## config.mk

```make
export PLATFORM = ihp-sg13g2
export DESIGN_NAME = reorder_buffer
export DESIGN_NICKNAME = d
export VERILOG_FILES = /design/src/rtl/reorder_buffer.sv
export SDC_FILE = /design/constraint.sdc
export NUM_CORES = 1
export LEC_CHECK = 0
export ABC_AREA = 1
export ABC_CLOCK_PERIOD_IN_PS = 2300
export BUFFER_PORTS_ARGS = -buffer_cell sg13g2_buf_4
export CAP_MARGIN = 20
export CORE_MARGIN = 24
export CORE_UTILIZATION = 50
export CTS_BUF_LIST = sg13g2_buf_16
export DETAILED_ROUTE_END_ITERATION = 12
export PLACE_DENSITY = 0.71
export SYNTH_ARGS = -nofsm -noshare
export SYNTH_HDL_FRONTEND = slang
export SYNTH_SLANG_ARGS = --single-unit
```

## constraint.sdc

```tcl
create_clock -name clk -period 2.3 [get_ports clk]
set_input_delay 0.23 -clock clk [delete_from_list [all_inputs] [get_ports clk]]
set_output_delay 0.23 -clock clk [all_outputs]
set_load 0.01 [all_outputs]
```

## src/rtl/reorder_buffer.sv

```systemverilog
// Circular in-order commit buffer that sits after the register renamer.
// Instructions are allocated at the tail and marked done out of order.
// They retire in order from the head. Each retire produces a one-cycle
// {old_preg, has_dest} pulse that tells the renamer which old physical
// register it may free.

// One buffer slot: valid/done bookkeeping plus the displaced mapping.
module rob_entry #(
  parameter int PREG_W = 4
) (
  input  logic              clk,
  input  logic              rst,
  input  logic              alloc_we,
  input  logic              complete_we,
  input  logic              retire_we,
  input  logic              alloc_dest,
  input  logic [PREG_W-1:0] alloc_old,
  output logic              valid,
  output logic              done,
  output logic              has_dest,
  output logic [PREG_W-1:0] old_preg
);

  // Status bits. A completion only lands on a live entry. Retire clearing
  // is written last so that it wins. Alloc and retire never target the
  // same slot in one cycle: that would require the buffer to be both
  // empty and full.
  always_ff @(posedge clk) begin
    if (rst) begin
      valid <= 1'b0;
      done  <= 1'b0;
    end else begin
      if (alloc_we) begin
        valid <= 1'b1;
        done  <= 1'b0;
      end
      if (complete_we && valid) done <= 1'b1;
      if (retire_we) begin
        valid <= 1'b0;
        done  <= 1'b0;
      end
    end
  end

  // Payload is only meaningful while valid, so it needs no reset.
  always_ff @(posedge clk) begin
    if (alloc_we) begin
      has_dest <= alloc_dest;
      old_preg <= alloc_old;
    end
  end

endmodule

module reorder_buffer #(
  parameter int DEPTH  = 8,
  parameter int TAG_W  = 3,
  parameter int PREG_W = 4
) (
  input  logic              clk,
  input  logic              rst,
  input  logic              ena,
  input  logic              alloc_valid,
  input  logic              alloc_has_dest,
  input  logic [PREG_W-1:0] alloc_old_preg,
  output logic              alloc_ready,
  output logic [TAG_W-1:0]  alloc_tag,
  input  logic              complete_valid,
  input  logic [TAG_W-1:0]  complete_tag,
  output logic [PREG_W:0]   retire_out,
  output logic              retire_pulse,
  output logic [TAG_W:0]    count,
  output logic              empty
);

  localparam logic [TAG_W:0] FULL = (TAG_W+1)'(DEPTH);

  logic [TAG_W-1:0]             head, tail;
  logic [DEPTH-1:0]             ent_valid, ent_done, ent_dest;
  logic [DEPTH-1:0][PREG_W-1:0] ent_old;
  logic                         alloc_fire, retire_fire;

  assign alloc_ready = (count != FULL);
  assign alloc_tag   = tail;
  assign empty       = (count == '0);

  // alloc_ready deliberately ignores a same-cycle retire.
  assign alloc_fire  = ena && alloc_valid && alloc_ready;
  assign retire_fire = ena && ent_valid[head] && ent_done[head];

  for (genvar i = 0; i < DEPTH; i++) begin : g_ent
    rob_entry #(.PREG_W(PREG_W)) u_ent (
      .clk         (clk),
      .rst         (rst),
      .alloc_we    (alloc_fire && (tail == TAG_W'(i))),
      .complete_we (ena && complete_valid && (complete_tag == TAG_W'(i))),
      .retire_we   (retire_fire && (head == TAG_W'(i))),
      .alloc_dest  (alloc_has_dest),
      .alloc_old   (alloc_old_preg),
      .valid       (ent_valid[i]),
      .done        (ent_done[i]),
      .has_dest    (ent_dest[i]),
      .old_preg    (ent_old[i])
    );
  end

  // Pointers, occupancy and the registered retire port. Everything holds
  // while ena is low, so the frozen renamer neither loses nor repeats a
  // retire.
  always_ff @(posedge clk) begin
    if (rst) begin
      head         <= '0;
      tail         <= '0;
      count        <= '0;
      retire_out   <= '0;
      retire_pulse <= 1'b0;
    end else if (ena) begin
      if (alloc_fire)  tail <= tail + 1'b1;
      if (retire_fire) head <= head + 1'b1;
      case ({alloc_fire, retire_fire})
        2'b10:   count <= count + 1'b1;
        2'b01:   count <= count - 1'b1;
        default: count <= count;
      endcase
      retire_pulse <= retire_fire;
      retire_out   <= retire_fire ? {ent_old[head], ent_dest[head]} : '0;
    end
  end

endmodule

```

## ihp-sg13g2_excerpts/config.mk

```make
# Some lines of ihp-sg13g2/config.mk
# A value set with ?= is a default, which the design's own settings replace.
export DONT_USE_CELLS += \
sg13g2_lgcp_1 \
sg13g2_sighold \
sg13g2_slgcp_1 \
sg13g2_dfrbp_2
export MIN_ROUTING_LAYER    ?= Metal2
export MAX_ROUTING_LAYER    ?= Metal5
```

## ihp-sg13g2_excerpts/tech.lef

```lef
# Some lines of ihp-sg13g2/lef/sg13g2_tech.lef
LAYER Metal2
  TYPE ROUTING ;
  DIRECTION VERTICAL ;
  PITCH 0.48 ;
  WIDTH 0.20 ;
END Metal2
LAYER Metal3
  TYPE ROUTING ;
  DIRECTION HORIZONTAL ;
  PITCH 0.42 ;
  WIDTH 0.20 ;
END Metal3
LAYER Metal4
  TYPE ROUTING ;
  DIRECTION VERTICAL ;
  PITCH 0.48 ;
  WIDTH 0.20 ;
END Metal4
LAYER Metal5
  TYPE ROUTING ;
  DIRECTION HORIZONTAL ;
  PITCH 0.42 ;
  WIDTH 0.20 ;
END Metal5
# Some lines of ihp-sg13g2/lef/sg13g2_stdcell.lef
SITE CoreSite
  CLASS CORE ;
  SIZE 0.48 BY 3.78 ;
END CoreSite
```

## ihp-sg13g2_excerpts/setRC.tcl

```tcl
# Some lines of ihp-sg13g2/setRC.tcl
# kohm/um and pF/um, for estimates until the routed wires are extracted.
set_layer_rc -layer Metal2 -resistance 2.53519E-03 -capacitance 1.69121E-04
set_layer_rc -layer Metal3 -resistance 1.54329E-03 -capacitance 1.82832E-04
set_layer_rc -layer Metal4 -resistance 6.31424E-04 -capacitance 1.66454E-04
set_layer_rc -layer Metal5 -resistance 6.84051E-04 -capacitance 8.57431E-05
set_wire_rc -signal -resistance 2.07259E-03 -capacitance 1.73072E-04
set_wire_rc -clock -resistance 2.48603E-03 -capacitance 1.44812E-04
```

## ihp-sg13g2_excerpts/cells.lib

```liberty
/* Parts of the Liberty data used for synthesis and timing (excerpt, values as in the source). It
   holds, for a selection of cell families, the type with the most instances after synthesis of run
   1. Some cells of the worst setup path after synthesis of run 1 are included. Delay tables are
   given for some arcs of that path, cut to the rows and columns near its slews and loads. Where
   several tables fit an arc's edges, the slowest sets its delay; tables that set no delay on this
   path are left out. Everything else is left out. */
/* ihp-sg13g2/lib/sg13g2_stdcell_typ_1p20V_25C.lib */
library (sg13g2_stdcell_typ_1p20V_25C) {
  delay_model : table_lookup;
  capacitive_load_unit (1,pf);
  leakage_power_unit : "1pW";
  time_unit : "1ns";
  voltage_unit : "1V";
  nom_temperature : 25;
  nom_voltage : 1.2;
  operating_conditions (sg13g2_stdcell_typ_1p20V_25C) {
    process : 1;
    temperature : 25;
    voltage : 1.2;
  }
  lu_table_template (TIMING_DELAY_7x7ds1) {
    variable_1 : input_net_transition;
    variable_2 : total_output_net_capacitance;
  }
  cell (sg13g2_a21oi_1) {
    area : 9.072;
    cell_leakage_power : 114.477;
    pin (Y) {
      direction : "output";
      function : "!((A1*A2)+B1)";
      max_capacitance : 0.3;
      timing () {
        related_pin : "B1";
        timing_sense : negative_unate;
        timing_type : combinational;
        when : "(A1 * !A2)";
        cell_fall (TIMING_DELAY_7x7ds1) {
          index_1 ("0.0186, 0.0966");
          index_2 ("0.001, 0.0234, 0.039");
          values ( \
            "0.0222611, 0.0743531, 0.10908", \
            "0.0440485, 0.120523, 0.158282" \
          );
        }
      }
    }
    pin (A1) {
      direction : "input";
      capacitance : 0.00301392;
      rise_capacitance : 0.00298592;
      fall_capacitance : 0.00304192;
    }
    pin (A2) {
      direction : "input";
      capacitance : 0.00304949;
      rise_capacitance : 0.00309582;
      fall_capacitance : 0.00300316;
    }
    pin (B1) {
      direction : "input";
      capacitance : 0.00287829;
      rise_capacitance : 0.0029488;
      fall_capacitance : 0.00280779;
    }
  }
  cell (sg13g2_dfrbpq_1) {
    area : 48.9888;
    cell_leakage_power : 510.516;
    pin (Q) {
      direction : "output";
      function : "IQ";
      max_capacitance : 0.3;
      timing () {
        related_pin : "CLK";
        timing_sense : non_unate;
        timing_type : rising_edge;
        cell_fall (TIMING_DELAY_7x7ds1) {
          index_1 ("0.0186, 0.0966, 0.174");
          index_2 ("0.001, 0.0234, 0.039");
          values ( \
            "0.154285, 0.209118, 0.243731", \
            "0.191894, 0.246853, 0.281603", \
            "0.217177, 0.272107, 0.306819" \
          );
        }
      }
    }
    pin (CLK) {
      direction : "input";
      capacitance : 0.00276968;
      rise_capacitance : 0.00296935;
      fall_capacitance : 0.00253673;
    }
    pin (D) {
      direction : "input";
      capacitance : 0.00141962;
      rise_capacitance : 0.00140953;
      fall_capacitance : 0.00142972;
    }
    pin (RESET_B) {
      direction : "input";
      capacitance : 0.00508666;
      rise_capacitance : 0.00509659;
      fall_capacitance : 0.00507838;
    }
    ff (IQ,IQN) {
      clear : "RESET_B'";
      clocked_on : "CLK";
      next_state : "D";
    }
  }
  cell (sg13g2_inv_1) {
    area : 5.4432;
    cell_leakage_power : 63.0032;
    pin (Y) {
      direction : "output";
      function : "!(A)";
      max_capacitance : 0.3;
      timing () {
        related_pin : "A";
        timing_sense : negative_unate;
        timing_type : combinational;
        cell_rise (TIMING_DELAY_7x7ds1) {
          index_1 ("0.0186, 0.0966");
          index_2 ("0.001, 0.0234");
          values ( \
            "0.0205647, 0.0848969", \
            "0.0398334, 0.127379" \
          );
        }
      }
    }
    pin (A) {
      direction : "input";
      capacitance : 0.00286745;
      rise_capacitance : 0.0029192;
      fall_capacitance : 0.00281571;
    }
  }
  cell (sg13g2_nand2_1) {
    area : 7.2576;
    cell_leakage_power : 81.2456;
    pin (Y) {
      direction : "output";
      function : "!(A*B)";
      max_capacitance : 0.3;
      timing () {
        related_pin : "A";
        timing_sense : negative_unate;
        timing_type : combinational;
        cell_fall (TIMING_DELAY_7x7ds1) {
          index_1 ("0.0186, 0.0966, 0.174");
          index_2 ("0.001, 0.0234, 0.039");
          values ( \
            "0.0301493, 0.124142, 0.187883", \
            "0.0529312, 0.165599, 0.230177", \
            "0.0657727, 0.201198, 0.27019" \
          );
        }
      }
    }
    pin (A) {
      direction : "input";
      capacitance : 0.00288593;
      rise_capacitance : 0.00292764;
      fall_capacitance : 0.00284422;
    }
    pin (B) {
      direction : "input";
      capacitance : 0.00297812;
      rise_capacitance : 0.00309603;
      fall_capacitance : 0.0028602;
    }
  }
  cell (sg13g2_nor2_1) {
    area : 7.2576;
    cell_leakage_power : 82.9235;
    pin (Y) {
      direction : "output";
      function : "!(A+B)";
      max_capacitance : 0.3;
    }
    pin (A) {
      direction : "input";
      capacitance : 0.00304068;
      rise_capacitance : 0.00301218;
      fall_capacitance : 0.00306918;
    }
    pin (B) {
      direction : "input";
      capacitance : 0.00291906;
      rise_capacitance : 0.00299277;
      fall_capacitance : 0.00284534;
    }
  }
  cell (sg13g2_o21ai_1) {
    area : 9.072;
    pin (Y) {
      direction : "output";
      function : "!((A1+A2)*B1)";
      max_capacitance : 0.3;
      timing () {
        related_pin : "A2";
        timing_sense : negative_unate;
        timing_type : combinational;
        cell_rise (TIMING_DELAY_7x7ds1) {
          index_1 ("0.0186, 0.0966");
          index_2 ("0.001, 0.0234");
          values ( \
            "0.0584838, 0.216364", \
            "0.0878974, 0.251992" \
          );
        }
      }
    }
    pin (A1) {
      direction : "input";
      capacitance : 0.00337155;
      rise_capacitance : 0.00346418;
      fall_capacitance : 0.00327892;
    }
    pin (A2) {
      direction : "input";
      capacitance : 0.0033406;
      rise_capacitance : 0.00352754;
      fall_capacitance : 0.00315366;
    }
    pin (B1) {
      direction : "input";
      capacitance : 0.00320963;
      rise_capacitance : 0.00329962;
      fall_capacitance : 0.00311964;
    }
  }
}
```

Use of the excerpt's cells after synthesis of run 1
instances and area
  library cell                   count  area (µm²)
  dfrbpq_1                       72     3527.2
  a21oi_1                        66     598.8
  nand2_1                        60     435.5
  nor2_1                         46     333.8
  inv_1                          45     244.9
  o21ai_1                        21     190.5
  types not in the excerpt (20)  93     957.5
  total                          403    6288.2

Cell delays on the worst setup path before layout of run 1
OpenSTA, ideal clock, no wires.

launch
  path type = reg2reg
  launch clock arrival = 0.0000 ns

arcs
  library cell  timing arc  transitions  input transition (ns)  fanout  output load (pF)  arc delay (ns)  output arrival (ns)
  dfrbpq_1      CLK->Q      rise->fall   0.0000                 5       0.0216            0.1956          0.1956
  inv_1         A->Y        fall->rise   0.0734                 6       0.0190            0.0991          0.2947
  nand4_1       A->Y        rise->fall   0.0913                 2       0.0128            0.1797          0.4744
  nand2_1       A->Y        fall->rise   0.1796                 6       0.0180            0.1386          0.6130
  nand3_1       C->Y        rise->fall   0.1104                 4       0.0116            0.1536          0.7666
  o21ai_1       B1->Y       fall->rise   0.1225                 3       0.0092            0.0925          0.8591
  nand2_1       A->Y        rise->fall   0.1289                 2       0.0062            0.0864          0.9455
  o21ai_1       A2->Y       fall->rise   0.0657                 1       0.0030            0.0903          1.0358
  a21oi_1       B1->Y       rise->fall   0.0726                 1       0.0014            0.0387          1.0745

end of the path
  arrival = 1.0745 ns
  data required time = 2.1762 ns
  path slack = 1.1017 ns

==> impl.org, run 1 <==
** Outcome
- Run status :: complete, but fails checks
- The checks that failed: fanout limit.

** Clocking
- Worst-skew pair later-pin latency :: 0.21 ns
- Total clock sinks :: roughly 70
- Clock-pin slew was measured on the worst setup and hold paths at about 0.020 ns.
- Number of clock buffers inserted by TritonCTS :: 17
- CTS root buffer :: sg13g2_buf_16
- Count of H-tree levels built during CTS :: 4
- TritonCTS built the clock tree.
- The number of setup buffers added after CTS is 0.
- Hold buffer count at cts :: 0
- In this run, post-CTS repair resized a total of 0 instances.
- Maximum count of clock buffers along a single path :: 2

** Routing
- The pre-antenna-repair detailed-routing pass consisted of 4 iterations.
- Post-DR wirelength/cell :: 22.4 um
- Detailed Route Iter0 Violations :: 167
- Number of nets with antenna violations after detailed routing :: 0
- Drt via density :: between 5 and 6
- Number of DRC violations after detailed routing :: 0
- For this block, the via count after detailed routing is 3035.
- Routed Wire Length :: 11800 um

** Worst setup path
- By instance count, the cell type seen most on the critical path is sg13g2_nor2_1.
- STA classifies the critical path startpoint as a register.
- Start of the worst register-to-register path :: count[0]$_SDFFE_PP0P_
- The worst register-to-register path ends at g_ent[7].u_ent.old_preg[2]$_DFFE_PP_.
- The worst setup path is of the reg2reg kind.
- Critical path arrival :: 1.72 ns
- Launch point of the critical path :: count[0]$_SDFFE_PP0P_
- STA classifies the critical path endpoint as a register.
- CP peak stage delay :: ~0.25 ns
- Worst-path cell chain :: inv_1 > nand4_1 > nand2_1 > nor2_1 > nand2_1 > nor2_1 > buf_1 > nor2_1 > a21oi_1
- Together, buffers and inverters on the worst path number 2.
- Crit-path slowest cell :: sg13g2_nor2_1
- STA puts the critical path data required time at 2.38 ns.
- Kind of cell adding the most delay to the critical path :: simple AND/OR/NAND/NOR gates
- In this run the worst path has a maximum fanout of 8.
- Worst R2R Path Depth :: 9
- Cell depth of the worst setup path :: 9
- Worst-case register-to-register setup slack :: ~0.66 ns

** Min path
- Number of cells on the worst hold path :: 2
- Hold WC Path Type :: in2reg
- Startpoint of the most critical hold path :: rst
- Worst Hold Path EP :: alloc_tag[0]$_SDFFE_PP0P_

** Synth
- Synth top area cells :: sg13g2_dfrbpq_1 (56%), sg13g2_a21oi_1 (9.5%), sg13g2_nand2_1 (6.9%)
- Cell type with the largest total area after synthesis :: sg13g2_dfrbpq_1
- In this run, synthesis produced a sequential element count of a little over 70.
- For this run, the leading register cell type out of synthesis is sg13g2_dfrbpq_1.
- Yosys warns :: 1
- Average footprint of a synthesized cell :: 15.6 um2
- The cell area that synthesis handed to floorplanning was 0.00629 mm2.
- Synth unique cells :: 26
- Cell types with the highest counts after synthesis :: sg13g2_dfrbpq_1 (72), sg13g2_a21oi_1 (66), sg13g2_nand2_1 (60)
- Sequential elements use a little under three fifths of the synthesized area.
- Yosys instantiated no cell more often than sg13g2_dfrbpq_1.
- The share of synthesized area in the top cell type comes to 56.1%.
- Post-Synthesis Cells :: 403

** Flow run
- Across the run, the number of max-cap violations was 0.

** GRT
- Across every metal layer, demand over resource in global routing totals 6.61%.
- The first global-routing pass estimated 19300 um of wire.
- Entering global routing, the biggest net connects 17 pins.
- For this run the aggregate overflow at the end of global routing stands at 0.
- The initial antenna violation count is 0.
- Number of global-route vias before repair :: 3039

** Floorplanning
- Die outline area :: between 0.02 and 0.03 mm2
- The floorplan step set the die height to 160 um.
- Starting density of the core :: 51.3%
- Measured along the x axis, the die boundary spans 160 um.
- In this run the standard cell core region covers 0.0123 mm2.
- Cell row count :: 29
- The design received a total of 0 well taps at floorplan.
- Count of boundary I/O pins :: 28

** Layout
- After filler insertion, the fill cell instance count of the layout stands at about 630.
- Fraction of layout instances using a drive strength above 1 :: 10.8%
- Final core utilization :: 65.2%
- Synthesis-to-layout area growth :: 27.1%
- Number of nets at the end of the flow :: approximately 540
- The number of antenna diodes in the final layout is 0.

** Power and ir drop
- In this run the power density over the cells is around 430 mW/mm2.
- Maximum ir drop on the vdd rail :: 5.42 mV
- The completed layout was analyzed and its total power is between 3 and 4 mW.
- The analysis attributes to cell leakage a power of 312 nW.

** Placed design
- Port buffering added 27 buffers.
- Final GP Congestion :: 0.502
- HPWL Detailed :: 8910 um

** STA
- Adding up every negative setup slack in the final design gives 0 ns.
- For the pin with the worst max-slew slack, the measured transition is 0.318 ns.
- Share of the clock period used by the worst path after layout :: a little under three quarters
- Setup repair after global routing left no endpoint under its margin.
- Clock skew on the completed layout was measured at 0.00251 ns.
- Headroom to the max-slew limit came out at 87.3%.
- Setup violations remaining at the end of the flow were counted as 0.
- Fin. Hold Viols :: 0
- Number of pins exceeding their max-slew limit in the final report :: 0
- The number of max-fanout violations in the final report was 1.
- Counting I/O delays and the setup requirement, the final critical path takes 1.64 ns.
- Peak Freq :: 610 MHz
- Post-Route Hold Slack :: 0.177 ns
[report_power, final]
part,internal (mW),switching [mW]
Combinational,0.0540,0.0790
Sequential,1.79,0.0315
Clock,1.07,0.419
[area by class of cell]
cell class	instances	area [um2]	share of cell area, %
Timing Repair Buffer	45	524	6.56
Tie cell	72	523	6.54
Sequential cell	72	3530	44.1
Clock inverter	8	43.5	0.545
Clock buffer	17	771	9.65
Inverter	47	263	3.29
Multi-Input combinational cell	267	2340	29.3
[cells by family after synthesis]
kind of cell / synth area share, %
and+or+nand+nor: 21.0
buffers and inverters: 6.61
other: 0.115
AOI/OAI and AO/OA: 16.2
DFF: 56.1
[worst reg2reg max path, stage delays in order, from the launching register on]
cell and delay, ns:
sg13g2_dfrbpq_1 0.23, sg13g2_inv_1 0.13, sg13g2_nand4_1 0.09, sg13g2_nand2_1 0.18
sg13g2_nor2_1 0.17, sg13g2_nand2_1 0.12, sg13g2_nor2_1 0.25, sg13g2_buf_1 0.22
sg13g2_nor2_1 0.06, sg13g2_a21oi_1 0.07
[how the worst max path moves through the flow]
stage               slack (ns)                              endpoint
floorplan                 1.10                 count[1]$_SDFFE_PP0P_
global placement          0.76     g_ent[7].u_ent.has_dest$_DFFE_PP_
detailed placement        0.73  g_ent[7].u_ent.old_preg[2]$_DFFE_PP_
CTS                       0.67  g_ent[7].u_ent.old_preg[2]$_DFFE_PP_
global route              0.47  g_ent[7].u_ent.old_preg[2]$_DFFE_PP_
finish                    0.66  g_ent[7].u_ent.old_preg[2]$_DFFE_PP_
[placed cells by master (no fill, tap or decap), types with 12 or more instances in the layout]
cell type	n
sg13g2_buf_16	17
sg13g2_a22oi_1	13
sg13g2_nand4_1	12
sg13g2_dfrbpq_1	72
sg13g2_nand3_1	12
sg13g2_buf_4	27
sg13g2_nor2_1	46
sg13g2_nand2_1	60
sg13g2_o21ai_1	21
sg13g2_buf_1	17
sg13g2_inv_1	53
sg13g2_tiehi	72
sg13g2_a21oi_1	66
[sequential cells by signal (all words and copies together), names as in the netlist]
register and cells:
alloc_tag 3, count 4, g_ent.u_ent.done 8, g_ent.u_ent.has_dest 8, g_ent.u_ent.old_preg 32, g_ent.u_ent.valid 8
head 3, retire_out 5, retire_pulse 1
[through the flow]
step                      std cells  setup WS (ns)  instance area [um2]
after global placement          503          0.761                 7180
final                           528          0.659                 7990
after CTS                       528          0.672                 7990
after detailed placement        503          0.734                 7180
after global routing            528          0.469                 7990
after floorplan                 474           1.10                 6800
[per-layer routing]
layer	wire length, um	vias up	GRT usage (%)
Metal5	19	-	0
Metal4	434	2	0
Metal3	4970	75	9.75
Metal2	6390	1369	17.6
Metal1	-	1589	-
Note: power is estimated with default switching activity, not from simulation.
==> run 2: changes to the inputs <==
--- a/config.mk
+++ b/config.mk
@@ -6,7 +6,7 @@
 export NUM_CORES = 1
 export LEC_CHECK = 0
 export ABC_AREA = 1
-export ABC_CLOCK_PERIOD_IN_PS = 2300
+export ABC_CLOCK_PERIOD_IN_PS = 1600
 export BUFFER_PORTS_ARGS = -buffer_cell sg13g2_buf_4
 export CAP_MARGIN = 20
 export CORE_MARGIN = 24
==> constraint.sdc (replaced) <==
create_clock -name clk -period 1.6 [get_ports clk]
set_input_delay 0.16 -clock clk [delete_from_list [all_inputs] [get_ports clk]]
set_output_delay 0.16 -clock clk [all_outputs]
set_load 0.01 [all_outputs]
==> impl.org, run 2 (synthesis results as in run 1) <==
** Placed design
- Placed cells :: 510
- Total of buffers placed on input and output ports :: 27
- At the placement stage, the worst setup path has a slack of 0.0647 ns.
- Final GP Congestion :: 0.496
- HPWL Detailed :: 9040 um

** GRT
- The number of global-route vias before repair came to between 3000 and 4000.
- Global routing finished with a remaining overflow of 0.
- Entering global routing, the biggest net connects 17 pins.
- The initial antenna violation count is 0.
- The first global-routing pass estimated 19400 um of wire.
- Overall routing resource usage :: 6.72%

** Outcome
- The run finished, with violations left.
- The checks that failed: fanout limit.

** Layout
- The post-route netlist has between 10% and 20% of its cells at a drive strength greater than 1.
- Most common cell after layout, fill and taps aside :: sg13g2_tiehi
- Storage cell area :: 0.00353 mm2
- Final instance count without filler cells :: approximately 540
- Ranked by flip-flop count, first place goes to g_ent.u_ent.old_preg.
- Flip-flop count of the largest register after layout :: 32
- Compared with the post-synthesis result, the final layout area differs by 29.0%.
- In the final layout, the multi-input gates occupy 0.00238 mm2.
- Commonest non-fill, non-tap cells in the layout :: sg13g2_tiehi (72), sg13g2_dfrbpq_1 (71), sg13g2_a21oi_1 (66), sg13g2_nand2_1 (59), sg13g2_inv_1 (53)
- The layout has approximately 610 filler cells.
- ANT cells :: 0
- Number of nets at the end of the flow :: 544

** Routing
- Via count :: slightly above 3000
- The routed design has approximately 12000 um of wire.
- Post-DR wirelength/cell :: 22.5 um
- First-pass DRT Iterations :: 4
- Using the TritonRoute via totals, the vias-per-cell ratio works out to 5.77.
- For this run, design rule violations remaining after detail routing come to 0.
- The detail route stage leaves a number of antenna-violating nets equal to 0.
- Detailed Route Iter0 Violations :: between 200 and 300

** Worst setup path
- In this run the worst path has a maximum fanout of 8.
- Critical setup path kind :: reg2reg
- Crit path launch type :: register
- For the worst setup path, the data arrival time is 1.57 ns.
- Data on the critical path is required at its endpoint by 1.68 ns.
- STA classifies the critical path endpoint as a register.

** Floorplanning
- In this run the standard cell core region covers 0.0123 mm2.
- The initial utilization of the core area, before any placement, comes to 51.3%.
- The flow inserted 0 tap cells.
- Measured along the x axis, the die boundary spans 160 um.
- Cell row count :: 29
- Die span in y :: 160 um
- Count of boundary I/O pins :: 28
- The die covers 0.0256 mm2.

** STA
- Worst max-slew margin expressed relative to the limit :: 89.7%
- In the post-route analysis, the smallest setup slack over all paths is 0.116 ns.
- Based on the critical path, the design can be clocked at up to 674 MHz.
- Setup repair after global routing missed its margin :: yes
- Max-fanout violation count :: 1
- At the pin with the least slew margin, the transition time is 0.259 ns.
- Count of final setup violators :: 0
- Fin. Hold Viols :: 0
- Share of the clock period used by the worst path after layout :: 92.7%
- For the finished layout, the period the worst path requires is 1.48 ns.
- Setup tns final :: 0 ns
- The number of max-slew violations in the final report is 0.
- On the final layout, the worst clock skew is 0.00483 ns.

** Power and ir drop
- Switching power of the nets :: 779 uW
- Maximum ir drop on the vdd rail :: approximately 13 mV
- For this design the static power due to leakage is 309 nW.
- For this design the ratio of total power to cell area is 614 mW/mm2.
- Share of total power in combinational logic :: 3.9%
- Of the total power, the clock network draws 43.5%.
- Switching Share :: 15.6%
- Power share of the sequential group :: 52.7%
- Internal power summed over all cells :: 4.20 mW

** Clocking
- The number of clock buffers added by TritonCTS is 17.
- Total clock sinks :: 72
- The H-tree was split into 4 levels.
- CTS tree :: done
- For the worst-skew pair, the clock arrives at the later sink with an insertion delay of 0.21 ns.
- After clock tree synthesis, the clock-pin slew on the worst setup and hold paths is around 0.02 ns.
- Hold buffer count at cts :: 0
- Maximum count of clock buffers along a single path :: 2
- The root buffer cell chosen for the clock tree is sg13g2_buf_16.

** Flow run
- Max-capacitance violation count :: 0

** Min path
- In this run the worst hold path is classified as in2reg.
==> run 2: changes by cell type in the layout (fill, tap and decap cells not counted), moves of 2 or more <==
cell and delta:
sg13g2_buf_1 +6, sg13g2_buf_2 +2, sg13g2_nor3_1 -4, sg13g2_nor3_2 +4
==> run 2: path summary, 6_finish.rpt <==
check	startpoint	to	depth (start not counted)	slack, ns
worst max register to register	count[0]$_SDFFE_PP0P_	g_ent[5].u_ent.old_preg[2]$_DFFE_PP_	9	0.12
worst min register to register	g_ent[3].u_ent.old_preg[2]$_DFFE_PP_	g_ent[3].u_ent.old_preg[2]$_DFFE_PP_	2	0.29
worst min-delay path	rst	alloc_tag[2]$_SDFFE_PP0P_	2	0.1
worst max-delay path	count[0]$_SDFFE_PP0P_	g_ent[5].u_ent.old_preg[2]$_DFFE_PP_	9	0.12
==> run 2: stage by stage <==
| step | util (%) | hold WS (ns) | power (mW) | instance area [um2] |
|---|---|---|---|---|
| global route | 66.2 | 0.0880 | 5.13 | 8110 |
| global placement | 59.1 | 0.290 | 2.82 | 7240 |
| finish | 66.2 | 0.0965 | 4.98 | 8110 |
| floorplan | - | 0.259 | 2.75 | 6800 |
| detailed placement | 59.1 | 0.288 | 2.82 | 7240 |
| CTS | 65.7 | 0.0876 | 5.00 | 8060 |
==> run 2: critical path, cell delays in order (launching register included) <==
cell	delay [ns]
sg13g2_dfrbpq_1	0.22
sg13g2_inv_1	0.12
sg13g2_nand4_1	0.07
sg13g2_nand2_1	0.18
sg13g2_nor2_1	0.10
sg13g2_inv_1	0.08
sg13g2_nor3_1	0.22
sg13g2_buf_1	0.22
sg13g2_nor2_1	0.07
sg13g2_a21oi_1	0.07
==> run 2: layer usage <==
layer	GRT usage, %	wire length (um)	up-vias
Metal4	0.297	624	2
Metal3	10.5	5180	97
Metal1	-	-	1606
Metal5	0	15	-
Metal2	16.9	6280	1394
==> run 2: cell type report <==
class	instances	area share [%]
sequential	72	43.5
multi-input combinational	267	29.3
clock buffer	17	9.50
timing repair buffer	54	7.51
tie	72	6.44
inverter	47	3.24
clock inverter	8	0.537
==> run 2: timing repair <==
| item | CTS | global route |
|---|---|---|
| setup buffers | 0 | 2 |
| endpoints found under the setup margin | 0 | 25 |
| resized for setup | 0 | 8 |
==> run 2: power by group through the flow <==
stage	Sequential [mW]	Clock (mW)	Combinational [mW]
floorplan	2.63	0	0.125
CTS	2.62	2.19	0.189
detailed placement	2.64	0	0.187
finish	2.62	2.16	0.193
global route	2.63	2.28	0.219
global placement	2.64	0	0.182
==> run 3: changes to the inputs <==
--- a/config.mk
+++ b/config.mk
@@ -5,7 +5,7 @@
 export SDC_FILE = /design/constraint.sdc
 export NUM_CORES = 1
 export LEC_CHECK = 0
-export ABC_AREA = 1
+export ABC_AREA = 0
 export ABC_CLOCK_PERIOD_IN_PS = 1600
 export BUFFER_PORTS_ARGS = -buffer_cell sg13g2_buf_4
 export CAP_MARGIN = 20
@@ -13,7 +13,8 @@
 export CORE_UTILIZATION = 50
 export CTS_BUF_LIST = sg13g2_buf_16
 export DETAILED_ROUTE_END_ITERATION = 12
-export PLACE_DENSITY = 0.71
+export PLACE_DENSITY = 0.7
+export SKIP_LAST_GASP = 1
 export SYNTH_ARGS = -nofsm -noshare
 export SYNTH_HDL_FRONTEND = slang
 export SYNTH_SLANG_ARGS = --single-unit
==> impl.org, run 3 <==
** Clocking
- In this run the clock root is driven by a sg13g2_buf_16.
- Post-cts sizing count :: 0
- Count of H-tree levels built during CTS :: 4
- Hold buffer count at cts :: 0
- Number of clock buffers inserted by TritonCTS :: 17
- Clock-pin slew was measured on the worst setup and hold paths at roughly 0.02 ns.
- In this run the deepest clock path goes through 2 buffers.
- For the worst-skew pair, the clock arrives at the later sink with an insertion delay of 0.21 ns.
- TritonCTS built the clock tree.
- CTS saw 72 sinks.

** Power and ir drop
- Maximum ir drop on the vdd rail :: 5.43 mV
- Net switching is around 15% of the power.
- The internal portion of the total power is 4.27 mW.
- Combinational logic burns 4.7% of the power.
- Power Dens Cells :: around 600 mW/mm2
- Leakage Power :: 354 nW
- Switching power of the nets :: 768 uW
- Share of power burned in the clock network :: 42.8%
- Power share of the sequential group :: 52.5%

** Floorplanning
- Pin placement for this block handled 28 I/O pins.
- Measured along the y axis, the die boundary spans about 160 um.
- From left edge to right edge, the die measures 164 um.
- In this run the standard cell core region covers 0.0131 mm2.
- The floorplan step defined a die boundary enclosing about 0.027 mm2.
- In this run the core area contains 30 standard-cell rows.
- Inserted tap cell count :: 0
- For this configuration, the core starts out at a cell density of between 50% and 60%.

** Synth
- A synthesized cell averages 21.0 um2.
- Summed over all instances, the cell type with the most area after synthesis is sg13g2_dfrbpq_1.
- Of the total synthesized cell area, the portion taken by XOR and XNOR cells is 0.864%.
- The mapped netlist covers 0.00672 mm2.
- By area the synthesized netlist is led by sg13g2_dfrbpq_1 (52%), sg13g2_mux2_1 (12%), sg13g2_mux4_1 (7.9%).
- Share of synthesized cell area in and, or, nand and nor gates :: 13.8%
- By area, the combinational part of the netlist is dominated by multiplexers.
- Synthesis produced a netlist whose cell count is 320.
- For this run, the number of Yosys warnings is 1.
- Synth unique cells :: 30
- Among all flip-flop cells after synthesis, the most frequent one is sg13g2_dfrbpq_1.
- Of the synthesized area, sequential elements account for 52.5%.
- In this run the biggest area consumer among cell types represents 52.5% of the synthesized area.
- Sorting the synthesized cells by how often they occur yields sg13g2_dfrbpq_1 (72), sg13g2_mux2_1 (44), sg13g2_nand2_1 (28).
- Register bit count reported by yosys :: 72
- The most common cell in the synthesized netlist is sg13g2_dfrbpq_1.
- Synthesized-area fraction occupied by ao, oa, aoi and oai cells :: 7.02%
- Multiplexer share of the synthesized area :: between 20% and 30%

** Routing
- Routed Wire Length :: 11500 um
- Detailed Route Iter0 Violations :: 160
- First-pass DRT Iterations :: 4
- Via count :: about 2600
- After detailed routing, the number of remaining DRC violations is 0.
- Dividing the detail-routed via count by the number of cells gives 5.70.
- Number of nets with antenna violations after detailed routing :: 0
- After detailed routing, the average wire length per cell comes to 25.6 um.

** STA
- Setup repair after global routing missed its margin :: no
- The worst pin sits at a relative slew slack of 75.4%.
- Worst clock skew on the final layout :: between 0.003 and 0.004 ns
- Fin. Hold Viols :: 0
- Setup violations remaining at the end of the flow were counted as 0.
- Peak Freq :: between 600 and 700 MHz
- Subtracting the final worst setup slack from the clock period gives 1.43 ns.
- The number of max-fanout violations in the final report was 1.
- Setup tns final :: 0 ns
- Number of pins exceeding their max-slew limit in the final report :: 0
- Actual transition at the worst max-transition pin :: ~0.62 ns
- Share of the clock period used by the worst path after layout :: 89.6%

** GRT
- The initial antenna violation count came to 0.
- For this run, global-route usage on Metal3 was measured as approximately a tenth.
- Overall routing resource usage :: 6.28%
- Metal4 layer usage reported by global route :: 0%
- Entering global routing, the biggest net connects 17 pins.
- For this run, global-route usage on Metal2 was measured as 15.7%.
- The number of global-route vias before repair was 2777.
- The total overflow left after global routing is 0.
- In this run the most used layer during global routing was Metal2.
- The first global-routing pass estimated 18400 um of wire.

** Flow run
- Max-cap violations in this run came to 0.

** Layout
- Final core utilization :: 64.2%
- Largest register by flop count :: g_ent.u_ent.old_preg
- Flip-flop count of the largest register after layout :: 32
- Synthesis-to-layout area growth :: 25.3%
- Number of nets at the end of the flow :: 458
- Fraction of layout instances using a drive strength above 1 :: roughly 14%
- 0 antenna diodes ended up in the layout.
- Commonest non-fill, non-tap cells in the layout :: sg13g2_dfrbpq_1 (72), sg13g2_tiehi (72), sg13g2_mux2_1 (44), sg13g2_buf_4 (31), sg13g2_nand2_1 (28)

** Placed design
- Detailed placement finished with a half-perimeter wire length of ~8600 um.
- The congestion estimate from routability-driven global placement came to roughly 0.47.
- The count of buffers added on input and output ports is 27.

** Outcome
- Violated checks :: fanout limit
- Run status :: complete, but fails checks

** Worst setup path
- In this run the register-to-register setup slack is 0.17 ns.
- At the worst endpoint, the required time is 1.69 ns.
- Worst R2R Path Depth :: 4
- Crit path to :: g_ent[6].u_ent.old_preg[2]$_DFFE_PP_
- STA classifies the critical path endpoint as a register.
- Worst Path Max Fanout :: 7
- The critical path in this run is classified as reg2reg.
- The critical path starts at count[1]$_SDFFE_PP0P_.
- The worst register-to-register path ends at g_ent[6].u_ent.old_preg[2]$_DFFE_PP_.
- Critical path arrival :: roughly 1.5 ns
- The worst setup path is launched from a register.
- Start of the worst register-to-register path :: count[1]$_SDFFE_PP0P_

** Min path
- The worst hold path belongs to the class in2reg.
-- run 3: cell types whose count changed after synthesis, sizes merged, moves of 9 or more --
cell	change
and2	+21
mux2	+47
mux4	+14
a21oi	-52
nor2	-30
nand2	-37
inv	-31
a22oi	-10
o21ai	-9
-- run 3: per-stage QoR --
step	hold WS, ns	total power, mW	area [um2]	std cells	setup slack, ns
3_3_place_gp	0.275	2.89	7530	419	0.0897
5_1_grt	0.113	5.19	8430	451	0.0370
2_1_floorplan	0.278	2.82	7240	391	0.454
3_5_place_dp	0.281	2.90	7530	419	0.0164
4_1_cts	0.0984	5.07	8360	445	0.101
6_report	0.117	5.04	8430	451	0.167
-- run 3: layout make-up --
type	instances	area [um2]
clock buffer	17	771
clock inverter	8	43.5
fill	618	4690
timing repair buffer	52	615
inverter	16	99.8
tie	72	523
sequential	72	3530
multi-input combinational	214	2850
-- run 3: power by group through the flow --
| stage | clock, mW | sequential [mW] | combinational [mW] |
|---|---|---|---|
| global route | 2.27 | 2.66 | 0.264 |
| global placement | 0 | 2.66 | 0.231 |
| CTS | 2.19 | 2.65 | 0.235 |
| floorplan | 0 | 2.65 | 0.172 |
| finish | 2.16 | 2.65 | 0.237 |
| detailed placement | 0 | 2.67 | 0.233 |
-- run 3: worst min-delay path by stage --
stage                                            end  cells after the start                             start
floorplan           g_ent[6].u_ent.done$_SDFFE_PP0P_                      2  g_ent[6].u_ent.done$_SDFFE_PP0P_
global placement          retire_out[3]$_SDFFE_PP0P_                      2        retire_out[3]$_SDFFE_PP0P_
detailed placement        retire_out[0]$_SDFFE_PP0P_                      2        retire_out[0]$_SDFFE_PP0P_
CTS                        retire_pulse$_SDFFE_PP0P_                      2                               rst
global route               retire_pulse$_SDFFE_PP0P_                      2                               rst
finish                     retire_pulse$_SDFFE_PP0P_                      2                               rst
-- run 3: metal layers --
layer,wire (um),vias up
Metal1,-,1398
Metal2,6030,1129
Metal3,5210,44
Metal4,288,0
Metal5,0,-
-- run 3: worst max-delay path: stages (launching register included) --
cell and delay, ns:
sg13g2_dfrbpq_1 0.25, sg13g2_nor3_2 0.11, sg13g2_a21oi_2 0.15, sg13g2_nand4_1 0.55, sg13g2_mux2_1 0.25
-- run 3: kinds of logic (layout without fill, tap and decap cells) --
family / after synthesis / in the layout
buffers and inverters: 33 / 93
multiplexers: 61 / 61
AO/OA/AOI/OAI: 43 / 43
flip-flops: 72 / 72
AND/OR/NAND/NOR: 106 / 106
XOR/XNOR: 4 / 4
other: 1 / 72
-- run 3: repair_timing --
action / CTS / global route
pin swaps: 0 / 2
endpoints found under the setup margin: 1 / 3
setup buffers: 1 / 6
